**config.mk**
```make
export PLATFORM = asap7
export DESIGN_NAME = uart_core
export DESIGN_NICKNAME = d
export VERILOG_FILES = /design/src/rtl/uart_core.sv
export SDC_FILE = /design/constraint.sdc
export NUM_CORES = 1
export LEC_CHECK = 0
export CORE_ASPECT_RATIO = 1.4
export CORE_MARGIN = 1
export CORE_UTILIZATION = 30
export CORNER = BC
export CTS_BUF_LIST = BUFx4_ASAP7_75t_R BUFx8_ASAP7_75t_R
export DETAILED_ROUTE_END_ITERATION = 10
export DONT_BUFFER_PORTS = 1
export PLACE_DENSITY_LB_ADDON = 0.15
export SETUP_SLACK_MARGIN = 30.0
export SLEW_MARGIN = 5
export SYNTH_ARGS = -nofsm -noshare
export SYNTH_HDL_FRONTEND = slang
export SYNTH_SLANG_ARGS = --single-unit
```
**constraint.sdc**
```tcl
# times in ps, capacitances in fF
create_clock -name clk -period 430 [get_ports clk]
set_input_delay 21.5 -clock clk [delete_from_list [all_inputs] [get_ports clk]]
set_output_delay 21.5 -clock clk [all_outputs]
set_load 2 [all_outputs]
```
**src/rtl/uart_core.sv**
```systemverilog
// 8N1 UART transceiver with independent TX and RX byte FIFOs.
// CPU writes are absorbed by the TX FIFO; received bytes are presented show-ahead.
module uart_core #(
    parameter int unsigned CLKS_PER_BIT = 104,
    parameter int unsigned FIFO_LOG2    = 4
) (
    input  logic       clk,
    input  logic       resetq,
    input  logic       uart_wr,
    input  logic [7:0] uart_w,
    input  logic       uart_rd,
    output logic       uart_valid,
    output logic [7:0] uart_data,
    input  logic       err_clr,
    output logic       tx_busy,
    output logic       tx_overflow,
    output logic       rx_overrun,
    output logic       rx_frame_err,
    input  logic       rx,
    output logic       tx
);

    localparam int unsigned Depth = 1 << FIFO_LOG2;
    localparam int unsigned PtrW  = FIFO_LOG2 + 1;
    localparam int unsigned CntW  = $clog2(CLKS_PER_BIT);
    localparam logic [CntW-1:0] CntMax  = CntW'(CLKS_PER_BIT - 1);
    localparam logic [CntW-1:0] CntHalf = CntW'(CLKS_PER_BIT / 2);

    typedef enum logic [1:0] {StIdle, StStart, StData, StStop} uart_state_e;

    // ------------------------------------------------------------------
    // TX FIFO
    // ------------------------------------------------------------------
    logic [7:0]      txf_mem_q [Depth];
    logic [PtrW-1:0] txf_wptr_q, txf_wptr_d;
    logic [PtrW-1:0] txf_rptr_q, txf_rptr_d;
    logic            txf_full, txf_empty, txf_push, txf_pop;
    logic [7:0]      txf_head;

    assign txf_empty = (txf_wptr_q == txf_rptr_q);
    assign txf_full  = (txf_wptr_q[PtrW-1] != txf_rptr_q[PtrW-1]) &&
                       (txf_wptr_q[PtrW-2:0] == txf_rptr_q[PtrW-2:0]);
    assign txf_push  = uart_wr && !txf_full;
    assign txf_head  = txf_mem_q[txf_rptr_q[PtrW-2:0]];
    assign txf_wptr_d = txf_push ? txf_wptr_q + 1'b1 : txf_wptr_q;
    assign txf_rptr_d = txf_pop  ? txf_rptr_q + 1'b1 : txf_rptr_q;

    always_ff @(posedge clk) begin
        if (txf_push) begin
            txf_mem_q[txf_wptr_q[PtrW-2:0]] <= uart_w;
        end
    end

    // ------------------------------------------------------------------
    // TX FSM
    // ------------------------------------------------------------------
    uart_state_e     tx_state_q, tx_state_d;
    logic [CntW-1:0] tx_cnt_q, tx_cnt_d;
    logic [2:0]      tx_bit_q, tx_bit_d;
    logic [7:0]      tx_shift_q, tx_shift_d;
    logic            tx_q, tx_d;
    logic            tx_cnt_end;

    assign tx_cnt_end = (tx_cnt_q == '0);

    always_comb begin
        tx_state_d = tx_state_q;
        tx_cnt_d   = tx_cnt_q;
        tx_bit_d   = tx_bit_q;
        tx_shift_d = tx_shift_q;
        tx_d       = 1'b1;
        txf_pop    = 1'b0;
        unique case (tx_state_q)
            StIdle: begin
                if (!txf_empty) begin
                    txf_pop    = 1'b1;
                    tx_shift_d = txf_head;
                    tx_cnt_d   = CntMax;
                    tx_state_d = StStart;
                end
            end
            StStart: begin
                tx_d = 1'b0;
                if (tx_cnt_end) begin
                    tx_cnt_d   = CntMax;
                    tx_bit_d   = 3'd0;
                    tx_state_d = StData;
                end else begin
                    tx_cnt_d = tx_cnt_q - 1'b1;
                end
            end
            StData: begin
                tx_d = tx_shift_q[0];
                if (tx_cnt_end) begin
                    tx_cnt_d   = CntMax;
                    tx_shift_d = {1'b0, tx_shift_q[7:1]};
                    if (tx_bit_q == 3'd7) begin
                        tx_state_d = StStop;
                    end else begin
                        tx_bit_d = tx_bit_q + 3'd1;
                    end
                end else begin
                    tx_cnt_d = tx_cnt_q - 1'b1;
                end
            end
            StStop: begin
                if (tx_cnt_end) begin
                    // Chain straight into the next start bit to avoid an idle gap.
                    if (!txf_empty) begin
                        txf_pop    = 1'b1;
                        tx_shift_d = txf_head;
                        tx_cnt_d   = CntMax;
                        tx_state_d = StStart;
                    end else begin
                        tx_state_d = StIdle;
                    end
                end else begin
                    tx_cnt_d = tx_cnt_q - 1'b1;
                end
            end
            default: tx_state_d = StIdle;
        endcase
    end

    always_ff @(posedge clk or negedge resetq) begin
        if (!resetq) begin
            tx_state_q <= StIdle;
            tx_cnt_q   <= '0;
            tx_bit_q   <= 3'd0;
            tx_shift_q <= 8'h00;
            tx_q       <= 1'b1;
            txf_wptr_q <= '0;
            txf_rptr_q <= '0;
        end else begin
            tx_state_q <= tx_state_d;
            tx_cnt_q   <= tx_cnt_d;
            tx_bit_q   <= tx_bit_d;
            tx_shift_q <= tx_shift_d;
            tx_q       <= tx_d;
            txf_wptr_q <= txf_wptr_d;
            txf_rptr_q <= txf_rptr_d;
        end
    end

    assign tx      = tx_q;
    assign tx_busy = !txf_empty || (tx_state_q != StIdle);

    // ------------------------------------------------------------------
    // RX synchronizer and FSM
    // ------------------------------------------------------------------
    logic rx_meta_q, rx_sync_q, rx_prev_q;
    logic rx_fall;

    assign rx_fall = rx_prev_q && !rx_sync_q;

    uart_state_e     rx_state_q, rx_state_d;
    logic [CntW-1:0] rx_cnt_q, rx_cnt_d;
    logic [2:0]      rx_bit_q, rx_bit_d;
    logic [7:0]      rx_shift_q, rx_shift_d;
    logic            rx_cnt_end;
    logic            rx_push_req, rx_frame_evt;

    assign rx_cnt_end = (rx_cnt_q == '0);

    always_comb begin
        rx_state_d   = rx_state_q;
        rx_cnt_d     = rx_cnt_q;
        rx_bit_d     = rx_bit_q;
        rx_shift_d   = rx_shift_q;
        rx_push_req  = 1'b0;
        rx_frame_evt = 1'b0;
        unique case (rx_state_q)
            StIdle: begin
                if (rx_fall) begin
                    rx_cnt_d   = CntHalf;
                    rx_state_d = StStart;
                end
            end
            StStart: begin
                if (rx_cnt_end) begin
                    if (!rx_sync_q) begin
                        rx_cnt_d   = CntMax;
                        rx_bit_d   = 3'd0;
                        rx_state_d = StData;
                    end else begin
                        rx_state_d = StIdle;
                    end
                end else begin
                    rx_cnt_d = rx_cnt_q - 1'b1;
                end
            end
            StData: begin
                if (rx_cnt_end) begin
                    rx_cnt_d   = CntMax;
                    rx_shift_d = {rx_sync_q, rx_shift_q[7:1]};
                    if (rx_bit_q == 3'd7) begin
                        rx_state_d = StStop;
                    end else begin
                        rx_bit_d = rx_bit_q + 3'd1;
                    end
                end else begin
                    rx_cnt_d = rx_cnt_q - 1'b1;
                end
            end
            StStop: begin
                if (rx_cnt_end) begin
                    rx_push_req  = rx_sync_q;
                    rx_frame_evt = !rx_sync_q;
                    rx_state_d   = StIdle;
                end else begin
                    rx_cnt_d = rx_cnt_q - 1'b1;
                end
            end
            default: rx_state_d = StIdle;
        endcase
    end

    // ------------------------------------------------------------------
    // RX FIFO
    // ------------------------------------------------------------------
    logic [7:0]      rxf_mem_q [Depth];
    logic [PtrW-1:0] rxf_wptr_q, rxf_wptr_d;
    logic [PtrW-1:0] rxf_rptr_q, rxf_rptr_d;
    logic            rxf_full, rxf_empty, rxf_push, rxf_pop, rx_overrun_evt;

    assign rxf_empty = (rxf_wptr_q == rxf_rptr_q);
    assign rxf_full  = (rxf_wptr_q[PtrW-1] != rxf_rptr_q[PtrW-1]) &&
                       (rxf_wptr_q[PtrW-2:0] == rxf_rptr_q[PtrW-2:0]);
    assign rxf_pop   = uart_rd && !rxf_empty;
    // A pop in the same cycle frees the slot, so a full FIFO can still accept.
    assign rxf_push       = rx_push_req && (!rxf_full || rxf_pop);
    assign rx_overrun_evt = rx_push_req && rxf_full && !rxf_pop;
    assign rxf_wptr_d = rxf_push ? rxf_wptr_q + 1'b1 : rxf_wptr_q;
    assign rxf_rptr_d = rxf_pop  ? rxf_rptr_q + 1'b1 : rxf_rptr_q;

    always_ff @(posedge clk) begin
        if (rxf_push) begin
            rxf_mem_q[rxf_wptr_q[PtrW-2:0]] <= rx_shift_d;
        end
    end

    assign uart_valid = !rxf_empty;
    assign uart_data  = rxf_empty ? 8'h00 : rxf_mem_q[rxf_rptr_q[PtrW-2:0]];

    always_ff @(posedge clk or negedge resetq) begin
        if (!resetq) begin
            rx_meta_q  <= 1'b1;
            rx_sync_q  <= 1'b1;
            rx_prev_q  <= 1'b1;
            rx_state_q <= StIdle;
            rx_cnt_q   <= '0;
            rx_bit_q   <= 3'd0;
            rx_shift_q <= 8'h00;
            rxf_wptr_q <= '0;
            rxf_rptr_q <= '0;
        end else begin
            rx_meta_q  <= rx;
            rx_sync_q  <= rx_meta_q;
            rx_prev_q  <= rx_sync_q;
            rx_state_q <= rx_state_d;
            rx_cnt_q   <= rx_cnt_d;
            rx_bit_q   <= rx_bit_d;
            rx_shift_q <= rx_shift_d;
            rxf_wptr_q <= rxf_wptr_d;
            rxf_rptr_q <= rxf_rptr_d;
        end
    end

    // ------------------------------------------------------------------
    // Sticky error flags; a same-cycle event wins over err_clr.
    // ------------------------------------------------------------------
    logic tx_ovf_q, tx_ovf_d;
    logic rx_ovr_q, rx_ovr_d;
    logic rx_ferr_q, rx_ferr_d;

    assign tx_ovf_d  = (tx_ovf_q  && !err_clr) || (uart_wr && txf_full);
    assign rx_ovr_d  = (rx_ovr_q  && !err_clr) || rx_overrun_evt;
    assign rx_ferr_d = (rx_ferr_q && !err_clr) || rx_frame_evt;

    always_ff @(posedge clk or negedge resetq) begin
        if (!resetq) begin
            tx_ovf_q  <= 1'b0;
            rx_ovr_q  <= 1'b0;
            rx_ferr_q <= 1'b0;
        end else begin
            tx_ovf_q  <= tx_ovf_d;
            rx_ovr_q  <= rx_ovr_d;
            rx_ferr_q <= rx_ferr_d;
        end
    end

    assign tx_overflow  = tx_ovf_q;
    assign rx_overrun   = rx_ovr_q;
    assign rx_frame_err = rx_ferr_q;

endmodule

```
# == Word-level counts from Yosys, hierarchy flattened ==
# Memories as Yosys holds them, arrays and structs flattened.
# Cells that the tools add are included.
# totals
regBits,67
ram_bits,256
mem_bits_ro,0
word_cells,149
output_inout_bits,14
input_bits,14
n_memories,2
latchBits,0
# mem_list
name,depth,word_bits,rd,rd_ports_with_merged_regs,write_ports,line_no,text
rxf_mem_q,16,8,1,0,1,221,logic [7:0] rxf_mem_q [Depth];
txf_mem_q,16,8,1,0,1,34,logic [7:0] txf_mem_q [Depth];
# op_classes
reduce_logical,39
div_mod_pow,0
n_mux,52
n_addsub,8
n_lt_le_gt_ge,0
mul,0
bitwise,0
n_eq_ne,29
shift,0
# ops
cell,n
7-bit 2-to-1 mux,8
8-bit 2-to-1 mux,6
2-bit != test (second input constant),14
7-bit case mux with 4 select lines,1
8-bit case mux with 3 select lines,1
2-bit 2-to-1 mux,11
3-bit 2-to-1 mux,7
7-bit case mux with 3 select lines,1
5-bit by 1-bit adder with 5-bit output (second input constant),4
2-bit case mux with 4 select lines,2
5-bit AND reduction,3
7-bit logical NOT,2
7-bit by 1-bit subtractor with 7-bit output (second input constant),2
1-bit logical AND,12
3-bit case mux with 2 select lines,2
1-bit 2-to-1 mux,11
5-bit == test,2
2-bit == test (second input constant),4
4-bit == test,2
1-bit logical NOT,7
3-bit by 1-bit adder with 3-bit output (second input constant),2
3-bit == test (second input constant),2
3-bit AND reduction,2
2-bit nonzero test,3
9 further kinds,17

# == Longest topological paths before layout ==
# Gate-level depths: netlist of run 1.
# depth
word_depth,7
mapped_depth,10

# == Worst setup path after synthesis of run 1 ==
# OpenSTA, ideal clock, no wires.
# synth_path
path_type,reg2reg
startpoint,register txf_wptr_q[3]
endpoint,memory txf_mem_q[15][5]
setup_ps,15.1
stages_incl_launch_ff,10
path_slack_ps,188.0
arrival_time_ps,226.9
path_buffers,3
path_cell_list,DFFASRHQNx1 -> XNOR2x2 -> AND5x1 -> OR3x1 -> BUFx3 -> OR4x1 -> BUFx6f -> BUFx6f -> NAND2x1 -> OA21x2
# synth_between
elab_chain_cells,6
# synth_lines
element,line_no,text
"start, declared",35,"logic [PtrW-1:0] txf_wptr_q, txf_wptr_d;"
"start signal, assigned",140,txf_wptr_q <= txf_wptr_d;
4-bit == test,42,(txf_wptr_q[PtrW-2:0] == txf_rptr_q[PtrW-2:0]);
1-bit logical AND,41,assign txf_full = (txf_wptr_q[PtrW-1] != txf_rptr_q[PtrW-1]) &&
1-bit logical NOT,43,assign txf_push = uart_wr && !txf_full;
1-bit logical AND,43,
1-bit 2-to-1 mux,49,if (txf_push) begin
1-bit 2-to-1 mux (implied by the code),50,txf_mem_q[txf_wptr_q[PtrW-2:0]] <= uart_w;
"end, declared",34,
# Parallel ways exist; a longest one is shown, timed or not.

# == Worst setup path after layout of run 1 ==
# layout_path
startpoint,register rxf_rptr_q[0]
endpoint,output port uart_data[1]
# layout_between
elab_chain_cells,2
# layout_lines
element,line_no,text
"start, declared",223,"logic [PtrW-1:0] rxf_rptr_q, rxf_rptr_d;"
"start signal, assigned",265,rxf_rptr_q <= rxf_rptr_d;
memory read 16 x 8 bit / 5-bit == test (equally long branches),n/a,
8-bit 2-to-1 mux *,243,assign uart_data = rxf_empty ? 8'h00 : rxf_mem_q[rxf_rptr_q[PtrW-2:0]];
"end, declared",13,"output logic [7:0] uart_data,"
# Every way passes the cells marked *; elsewhere a longest branch is shown, timed or not.

==> summary.md, run 1 <==
| Metric | Value |
|---|---|
| Rel. slew slack | `0.479` |
| Fmax | `2810 MHz` |
| H-tree Lvls | `2` |
| Worst-Skew Late Latency | `66 ps` |
| Outcome | `finished clean` |
| Fillers | `3,573` |
| IO Pins | `28` |
| Setup slack after layout | `73.6 ps` |
| WL final | `5.09 mm` |
| DR vias | `14,600` |
| CTS tree | `built` |
| Vias in the first global route | `13,200` |
| Worst endpoint required time | `409 ps` |
| Root buffer cell | `BUFx8` |
| #FFs+latches synth | `323` |
| Crit path to | `uart_data[1]` |
| Final ANT Viol Nets | `0` |
| Worst path max stage delay | `58 ps` |
| Area after DPL | `230 sq um` |
| First-pass DRT Iterations | `4` |
| Total global routing overflow | `0` |
| Drt wl/cell | `2.49 um` |
| Cell count along the critical path | `6` |
| Reg2Reg Depth | `6` |
| Ant. Diodes | `0` |
| P per Cell Area | `20,900 nW/um^2` |
| RSZ-0062 raised after global routing | `no` |
| # Max-Cap Violations | `0` |
| Clk pin slew, worst setup/hold paths | `12 ps` |
| Crit path max-delay cell type | `INVx1` |
| Crit path cell chain | `BUFx6f > INVx1 > OA211x2 > OR3x1 > AND3x1 > OA21x2` |
| Primary FF master, synth | `DFFHQNx1` |
| Dpl hpwl | `3.26 mm` |
| Initial core utilization | `0.302` |
| Dpl ws | `126 ps` |
| Synth warn | `1` |
| DRT iter0 DRCs | `345` |
| Critical Path Sink Type | `output pin` |
| Chip width | `25.4 um` |
| PortBufs | `0` |
| Power consumption | `5.10 mW` |
| Sequential area share after synthesis | `0.433` |
| Layout net count | `1,786` |
| Worst slew pin tran | `167 ps` |
| Routability Congestion | `0.547` |
| Final critical-path share of the clock period | `0.829` |
| Worst clock skew | `5.36 ps` |
| Syn Area/Cell | `0.133 sq um` |
| Synth cell types | `41` |
| GRT Resource Usage Total | `0.0685` |
| CTS buffer count | `40` |
| First-pass GRT wire length | `7.64 mm` |
| Std-Cell Rows | `121` |
| Hold Fails Final Rpt | `0` |
| Peak VDD IR | `5.05 mV` |
| Critical path class | `reg -> out` |
| Buf+Inv Stages, Crit Path | `2` |
| Post-DR vias/cell | `7.12` |
| Commonest non-fill, non-tap cells in the layout | `DFFHQNx1, AO21x1, NAND2x1` |
| Finished Cell Area | `244 sq um` |
| CP arrival | `335 ps` |
| Share of cells above drive strength 1 | `0.252` |
| Reg2Reg Setup Slack | `114 ps` |
| Clock sinks | `323` |
| Mapped Area | `231 sq um` |
| Minimum clock period after layout | `356 ps` |
| Final setup vio count | `0` |
| Async S/R FF share, synth | `0.207` |
| Largest net degree at the start of global routing | `101` |
| Worst-path maximum fanout | `100` |
| Synth Instances | `1,737` |
| FF-to-FF Start | `txf_rptr_q[0]` |
| Min-delay worst type | `in -> reg` |
| R2R Path End | `txf_wptr_q[4]` |
| Area Growth Syn to Fin | `5.84%` |
| Startpoint Class | `flip-flop` |
| Setup TNS | `0 ps` |
| Commonest non-fill, non-tap cell in the layout | `DFFHQNx1` |
| Post-route DRC | `0` |
| Core Region | `764 sq um` |
| Die footprint | `886 sq um` |
| Final Core Density | `0.320` |
| Final Slew Violations | `0` |
| Family with the most delay on the worst path | `buffers and inverters` |
| P_leak | `147 nW` |
| Longest Clk Path Bufs | `3` |
| Die Ht | `34.8 um` |
| CP Launch Point | `rxf_rptr_q[0]` |
## cells in the mapped netlist, drive strengths merged, types with 21 or more instances
| master | count | share of area |
|---|---|---|
| AO21 | 219 | 0.083 |
| INV | 140 | 0.027 |
| DFFASRHQN | 67 | 0.11 |
| DFFHQN | 256 | 0.32 |
| BUF | 134 | 0.053 |
| AND2 | 57 | 0.023 |
| AND3 | 37 | 0.014 |
| OR2 | 21 | 0.0080 |
| OR3 | 47 | 0.018 |
| NOR2 | 184 | 0.070 |
| OAI21 | 51 | 0.026 |
| NAND2 | 205 | 0.079 |
| OA21 | 86 | 0.038 |
| XNOR2 | 21 | 0.015 |
| OA211 | 114 | 0.058 |
## through the flow
stage,hold WS (ps),instances
4_1_cts,0.107,2044
6_report,5.40,2044
5_1_grt,1.16,2044
3_3_place_gp,11.6,1920
2_1_floorplan,-4.29,1803
3_5_place_dp,11.6,1920
## report_power, final
part,switching (mW),internal (mW)
Clock,0.424,0.605
Sequential,0.308,1.66
Combinational,1.01,1.09
## state kept, by name, summed over array words and instances (netlist names), 2 cells and up
| signal | cells |
|---|---|
| tx_state_q | 2 |
| tx_cnt_q | 7 |
| rxf_rptr_q | 5 |
| rxf_wptr_q | 5 |
| rx_state_q | 2 |
| rx_cnt_q | 7 |
| rx_bit_q | 3 |
| txf_rptr_q | 5 |
| tx_bit_q | 3 |
| rx_shift_q | 8 |
| tx_shift_q | 8 |
| txf_mem_q | 128 |
| txf_wptr_q | 5 |
| rxf_mem_q | 128 |
## how the worst min path moves through the flow
stage | startpoint | endpoint | slack (ps) | depth (start not counted)
final | uart_w[3] | txf_mem_q[1][3] | 5 | 3
after detailed placement | rx | rx_meta_q | 12 | 0
after floorplan | resetq | rx_meta_q | -4 | 0
after CTS | uart_rd | rxf_rptr_q[1] | 0.1 | 4
after global routing | uart_rd | rxf_rptr_q[1] | 1 | 4
after global placement | rx | rx_meta_q | 12 | 0
## layer usage
| layer | GRT usage | wire length [um] | vias up |
|---|---|---|---|
| M1 | - | - | 5798 |
| M2 | 0.147 | 2000 | 8245 |
| M3 | 0.157 | 2760 | 436 |
| M4 | 0.0122 | 222 | 76 |
| M5 | 0.0132 | 110 | 0 |
| M6 | 0 | 0 | 0 |
| M7 | 0 | 0 | - |
## worst reg2reg max path, stage by stage, from the launching register on
cell and delay (ps):
DFFASRHQNx1 48, BUFx6f 25, XNOR2x1 41, AND5x1 29, OR3x1 42, OR4x1 71
XOR2x2 46
## cells by family after synthesis
kind of cell / after synthesis / synth area share
AND/OR/NAND/NOR: 590 / 0.233
AO/OA/AOI/OAI: 514 / 0.230
flip-flops: 323 / 0.433
buffers and inverters: 274 / 0.0791
XOR/XNOR: 34 / 0.0237
adder cells (fa/ha/maj): 1 / 0.000568
other: 1 / 0.000189
## timing repair
item	4_1_cts	5_1_grt
setup buffers	0	0
endpoints found under the hold margin	206	0
hold buffers	52	0
## final cells by class
type | instances | area, sq um | area share
tap | 242 | 7.06 | 0.0289
sequential | 323 | 100 | 0.409
inverter | 140 | 6.12 | 0.0251
clock buffer | 64 | 10.2 | 0.0417
tie | 67 | 2.93 | 0.0120
multi-input combinational | 1139 | 112 | 0.460
clock inverter | 8 | 0.496 | 0.00203
timing repair buffer | 61 | 5.02 | 0.0205
(Power assumes the default switching activity.)
==> inputs of run 2 (changes only) <==
--- a/config.mk
+++ b/config.mk
@@ -5,6 +5,7 @@
 export SDC_FILE = /design/constraint.sdc
 export NUM_CORES = 1
 export LEC_CHECK = 0
+export ABC_AREA = 1
 export CORE_ASPECT_RATIO = 1.4
 export CORE_MARGIN = 1
 export CORE_UTILIZATION = 30
==> constraint.sdc (replaced) <==
# times in ps, capacitances in fF
create_clock -name clk -period 329 [get_ports clk]
set_input_delay 16.45 -clock clk [delete_from_list [all_inputs] [get_ports clk]]
set_output_delay 16.45 -clock clk [all_outputs]
set_load 2 [all_outputs]
==> run 2 against run 1 <==
Net effect:
- largest cell class unchanged
- highest routed layer unchanged
- combinational power grew 15%
- worst setup slack lost 29 ps
- clock power grew 35%
- routed wire length grew 29%
==> summary.md, run 2 <==
| Metric | Value |
|---|---|
| Critical Path Sink Type | `output pin` |
| Worst-Skew Late Latency | `66 ps` |
| Worst clock skew | `4.85 ps` |
| H-tree Lvls | `2` |
| Startpoint Class | `flip-flop` |
| Critical path class | `reg -> out` |
| GRT Resource Usage Total | `0.0724` |
| RSZ-0062 raised after global routing | `yes` |
| Die footprint | `1100 sq um` |
| Dpl hpwl | `4.47 mm` |
| Top-count cell post-synth | `NAND2x1` |
| Final ANT Viol Nets | `0` |
| Synth Instances | `2,281` |
| Chip width | `28.3 um` |
| Drt wl/cell | `2.40 um` |
| CTS tree | `built` |
| Routability Congestion | `0.533` |
| Syn Area/Cell | `0.127 sq um` |
| Largest net degree at the start of global routing | `68` |
| Crit path cell chain | `BUFx10 > INVx2 > BUFx2 > AO21x1 > AOI21x1 > OA21x2 > OAI21x1 > AOI21x1` |
| Commonest non-fill, non-tap cells in the layout | `NAND2x1, INVx1, DFFHQNx1` |
| Synth cell types | `34` |
| Buf+Inv Stages, Crit Path | `3` |
| Fillers | `4,459` |
| Share of the synthesized area in the top cell type | `0.257` |
| Final setup vio count | `0` |
| Hold Fails Final Rpt | `0` |
| Synth warn | `1` |
| Core Region | `964 sq um` |
| CTS buffer count | `42` |
| Ant. Diodes | `0` |
| Share of cells above drive strength 1 | `0.154` |
| Async S/R FF share, synth | `0.207` |
| Synth cell count leaders | `NAND2x1, INVx1, DFFHQNx1, AOI21x1, NOR2x1` |
| First-pass GRT wire length | `9.97 mm` |
| FF-to-FF Start | `rx_state_q[0]` |
| Clk pin slew, worst setup/hold paths | `12 ps` |
| Setup TNS | `0 ps` |
| DRT iter0 DRCs | `222` |
| Min-delay worst type | `in -> reg` |
| Final Slew Violations | `0` |
| DR vias | `18,000` |
| Mapped Area | `290 sq um` |
| Layout net count | `2,393` |
| Top cells by area, synth | `DFFHQNx1, NAND2x1, DFFASRHQNx1` |
| Worst endpoint required time | `313 ps` |
| Crit path max-delay cell type | `DFFASRHQNx1` |
| Cell count along the critical path | `8` |
| Longest Clk Path Bufs | `3` |
| # Max-Cap Violations | `0` |
| WL final | `6.59 mm` |
| CP dominant cell by count | `AOI21x1` |
| P_leak | `191 nW` |
| Sequential area share after synthesis | `0.344` |
| Minimum clock period after layout | `285 ps` |
| Clock sinks | `323` |
| Cells on Worst Hold Path | `3` |
| Vias in the first global route | `17,200` |
| Reg2Reg Setup Slack | `45 ps` |
| Outcome | `finished clean` |
| First-pass DRT Iterations | `3` |
| Commonest non-fill, non-tap cell in the layout | `NAND2x1` |
| Worst slew pin tran | `167 ps` |
| R2R Path End | `rxf_mem_q[4][4]` |
| Initial core utilization | `0.301` |
| Final critical-path share of the clock period | `0.865` |
| Placed cell count | `2,614` |
| Fmax | `3510 MHz` |
| Post-route DRC | `0` |
| Peak VDD IR | `4.96 mV` |
| Largest area contributor in the netlist | `DFFHQNx1` |
| Std-Cell Rows | `136` |
| Die Ht | `38.8 um` |
| Layout Cells excl Fill | `2,750` |
| PortBufs | `0` |
| Post-DR vias/cell | `6.55` |
| Family with the most delay on the worst path | `compound AO/OA/AOI/OAI gates` |
| Reg2Reg Depth | `7` |
| CP Launch Point | `rxf_rptr_q[1]` |
| Primary FF master, synth | `DFFHQNx1` |
| IO Pins | `28` |
| CP arrival | `268 ps` |
| Area Growth Syn to Fin | `9.02%` |
| Worst path max stage delay | `46 ps` |
| #FFs+latches synth | `323` |
| Crit path to | `uart_data[5]` |
| Total global routing overflow | `0` |
| Worst-path maximum fanout | `30` |
| Rel. slew slack | `0.478` |
| Root buffer cell | `BUFx8` |
| P per Cell Area | `19,200 nW/um^2` |
[run 2: cell types whose count changed in the layout (fill, tap and decap cells not counted), moves of 89 or more]
cell	delta
AO21x1	-99
NOR3x1	+103
OAI21x1	+89
OA211x2	-114
NAND2x1	+211
NAND3x1	+133
AOI21x1	+167
INVx1	+200
[run 2: layout make-up]
type / count / area [sq um] / area share
multi-input combinational: 1459 / 163 / 0.516
sequential: 323 / 100 / 0.316
inverter: 345 / 15.1 / 0.0478
timing repair buffer: 141 / 14.2 / 0.0448
clock buffer: 70 / 10.7 / 0.0338
tap: 341 / 9.94 / 0.0314
tie: 67 / 2.93 / 0.00926
clock inverter: 4 / 0.233 / 0.000737
[run 2: worst min path at each step]
stage,end,from,slack [ps]
6_report,txf_mem_q[0][4],uart_w[4],5
3_5_place_dp,rxf_wptr_q[2],resetq,2
2_1_floorplan,rx_meta_q,resetq,-9
4_1_cts,txf_mem_q[1][5],uart_w[5],0.6
5_1_grt,txf_mem_q[0][4],uart_w[4],0.9
3_3_place_gp,rxf_wptr_q[2],resetq,2
[run 2: worst reg2reg max path, delay by kind of cell, from the launching register on]
family,cells,stage delay [ps]
AOI/OAI and AO/OA,2,89
and+or+nand+nor,2,38
buffers and inverters,3,86
DFF,1,57
[run 2: cells by family (layout without fill, tap and decap cells)]
logic type,Yosys count,after routing,share of synthesized area
XOR/XNOR,32,32,0.0177
buffers and inverters,498,560,0.0942
AO/OA/AOI/OAI,517,517,0.201
other,1,67,0.000151
flip-flops,323,323,0.344
AND/OR/NAND/NOR,910,910,0.342
[run 2: where the power goes]
part / switching, mW / total, mW / leakage (nW) / internal (mW)
combinational: 1.59 / 2.42 / 133 / 0.832
clock: 0.572 / 1.39 / 9.19 / 0.822
sequential: 0.229 / 2.27 / 48.8 / 2.04
total: 2.39 / 6.09 / 191 / 3.70
[run 2: layer usage]
metal | global-route usage | wire length (um) | vias to the layer above
M7 | 0 | 0 | -
M6 | 0 | 0 | 0
M5 | 0.0127 | 132 | 0
M4 | 0.0117 | 246 | 86
M3 | 0.171 | 3710 | 423
M2 | 0.151 | 2510 | 10200
M1 | - | - | 7313
[run 2: stage by stage]
stage	setup slack, ps	hold WS [ps]	util	power (mW)	cell area (sq um)
CTS	30.5	0.626	0.325	6.12	314
floorplan	79.0	-9.34	-	4.42	293
detailed placement	40.1	1.80	0.311	4.68	300
finish	44.3	4.81	0.329	6.09	317
global placement	38.9	2.13	0.311	4.68	300
global route	29.8	0.940	0.329	6.31	317
[run 2: repair_timing]
action	in CTS	in global routing
gates resized for setup	11	5
cloned	0	1
pin swaps	1	2
hold buffers	37	5
hold endpoints to repair	211	32
endpoints found under the setup margin	9	15
setup buffers	0	17
==> inputs of run 3 (changes only) <==
==> constraint.sdc (replaced) <==
# times in ps, capacitances in fF
create_clock -name clk -period 260 [get_ports clk]
set_input_delay 13 -clock clk [delete_from_list [all_inputs] [get_ports clk]]
set_output_delay 13 -clock clk [all_outputs]
set_load 2 [all_outputs]
==> run 3 against run 2 <==
Net effect:
- the run now ends with negative setup slack unresolved
- non-clock buffer count rose by 185
- final cell count rose by 6.9%
- largest cell class unchanged
- cell area rose by 14%
- highest routed layer unchanged
- routed wire length rose by 15%
- sequential power rose by 26%
- critical path depth fell by 1
- combinational power rose by 53%
- first-iteration DRC count rose by 9.5%
==> summary.md, run 3 (synthesis gave the netlist of run 2 again) <==
| Metric | Value |
|---|---|
| Sequential Power Share | `0.342` |
| Peak VDD IR | `8.43 mV` |
| First-pass GRT wire length | `10.7 mm` |
| Violated checks | `negative setup slack` |
| Core Region | `964 sq um` |
| Crit path max-delay cell type | `DFFASRHQNx1` |
| Commonest non-fill, non-tap cell in the layout | `NAND2x1` |
| CTS tree | `built` |
| Critical Path Sink Type | `output pin` |
| Critical path class | `reg -> out` |
| Total global routing overflow | `0` |
| CP arrival | `252 ps` |
| Outcome | `finished with violations` |
| Worst endpoint required time | `247 ps` |
| Share of cells above drive strength 1 | `0.265` |
| CTS buffer count | `42` |
| Area Growth Syn to Fin | `23.9%` |
| Fmax | `3770 MHz` |
| Root buffer cell | `BUFx8` |
| Final Core Density | `0.373` |
| PortBufs | `0` |
| Crit path cell chain | `BUFx10 > BUFx12f > AO21x1 > AO21x1 > AOI21x1 > OAI21x1 > AOI21x1` |
| Hold_ws | `5.90 ps` |
| GRT Resource Usage Total | `0.0796` |
| Dpl hpwl | `4.80 mm` |
| Post-DR vias/cell | `6.53` |
| Post-route DRC | `0` |
| Rel. slew slack | `0.184` |
| Worst path max stage delay | `47 ps` |
| Placed cell count | `2,669` |
| Layout net count | `2,580` |
| RSZ-0062 raised after global routing | `yes` |
| Final Slew Violations | `0` |
| Startpoint Class | `flip-flop` |
| Dpl ws | `-2.90 ps` |
| # Max-Cap Violations | `0` |
| Drt wl/cell | `2.58 um` |
| Setup slack after layout | `-4.98 ps` |
| Chip width | `28.3 um` |
| Ant. Diodes | `0` |
| Minimum clock period after layout | `265 ps` |
| Final setup vio count | `6` |
| DR vias | `19,200` |
| Clock network fraction of total power | `0.215` |
| Sw power | `3.33 mW` |
| First-pass DRT Iterations | `4` |
| M3 WL | `4.41 mm` |
| Commonest non-fill, non-tap cells in the layout | `NAND2x1, INVx1, DFFHQNx1` |
| Die footprint | `1100 sq um` |
| Clock sinks | `323` |
| Final critical-path share of the clock period | `1.02` |
| Min-delay worst type | `in -> reg` |
| P_leak | `242 nW` |
| Routability Congestion | `0.552` |
| P_int | `5.01 mW` |
| Std-Cell Rows | `136` |
| Worst slew pin tran | `261 ps` |
| Worst clock skew | `4.42 ps` |
| Longest Clk Path Bufs | `3` |
| Worst-Skew Late Latency | `67 ps` |
| Initial core utilization | `0.301` |
| Hold Fails Final Rpt | `0` |
| H-tree Lvls | `2` |
| M4 Routed Length | `318 um` |
| Comb pwr share | `0.443` |
| Vias in the first global route | `17,500` |
| Switching share of total power | `0.399` |
| Final ANT Viol Nets | `0` |
| IO Pins | `28` |
| Worst-path maximum fanout | `29` |
| Layout Cells excl Fill | `2,940` |
| Die Ht | `38.8 um` |
| Largest net degree at the start of global routing | `68` |
| DRT iter0 DRCs | `243` |
| P per Cell Area | `23,200 nW/um^2` |
| Wl on M2 | `2.69 mm` |
| WL final | `7.58 mm` |
| Clk pin slew, worst setup/hold paths | `12 ps` |
## run 3: changes by cell type in the layout (fill, tap and decap cells not counted), moves of 7 or more
cell     previous run  this run
BUFx12f             0        40
BUFx3              63       132
BUFx2              43        34
NOR2x2             11        18
NAND3x2             5        22
NOR3x1            104        25
BUFx6f             30        90
INVx2               6        13
NOR3x2              1        80
NAND2x1           412       394
NAND2x2            18        36
INVx1             342       333
NAND3x1           133       117
BUFx4f              1        19
## run 3: layout make-up
type | instances | area, sq um
clock buffers | 65 | 10.4
clock inverters | 12 | 0.787
fillers | 4632 | 604
inverters | 345 | 15.6
multi-input cells | 1461 | 178
flip-flops and latches | 323 | 100
well taps | 341 | 9.94
tie cells | 67 | 2.93
repair buffers | 326 | 42.2
## run 3: metrics by stage
step                      TNS [ps]  cell area (sq um)  power, mW
final                        -19.4                360       8.35
after CTS                    -42.0                333       8.21
after floorplan                  0                297       5.62
after detailed placement     -2.90                308       6.02
after global routing          -120                360       8.63
after global placement       -3.70                308       6.01
## run 3: worst paths after layout
check	startpoint	to	slack, ps	cells past startpoint
worst max-delay path	rxf_rptr_q[0]	uart_data[2]	-5	7
worst min-delay path	uart_rd	rxf_rptr_q[1]	6	5
worst max register to register	rxf_rptr_q[1]	rxf_mem_q[9][0]	6	12
worst min register to register	rx_meta_q	rx_sync_q	31	1
max in group asynchronous	resetq	tx	147	3
min in group asynchronous	resetq	rx_state_q[0]	9	3
## run 3: what timing repair did
action,CTS,global route
setup buffers,56,72
gates cloned,18,15
setup endpoints to repair,213,283
gates resized for setup,134,221
hold buffers,32,1
endpoints found under the hold margin,209,8
pin swaps,94,181
## run 3: per-layer routing
metal  track usage  up-vias  share of wire
M7               0        -              0
M6               0        0              0
M5          0.0132        0          0.021
M4          0.0144       93          0.042
M3           0.191      469           0.58
M2           0.161    11000           0.35
M1               -     7611              -
## run 3: power by group through the flow
stage / Sequential (mW) / Combinational, mW / Clock, mW
detailed placement: 2.92 / 3.11 / 0
finish: 2.86 / 3.70 / 1.80
global placement: 2.91 / 3.09 / 0
CTS: 2.86 / 3.52 / 1.82
floorplan: 2.88 / 2.74 / 0
global route: 2.88 / 3.85 / 1.89
## run 3: critical path, delay by kind of cell, from the launching register on
family | cells | cell delay [ps]
buffers and inverters | 2 | 42
flip-flops | 1 | 47
AO/OA/AOI/OAI | 5 | 80
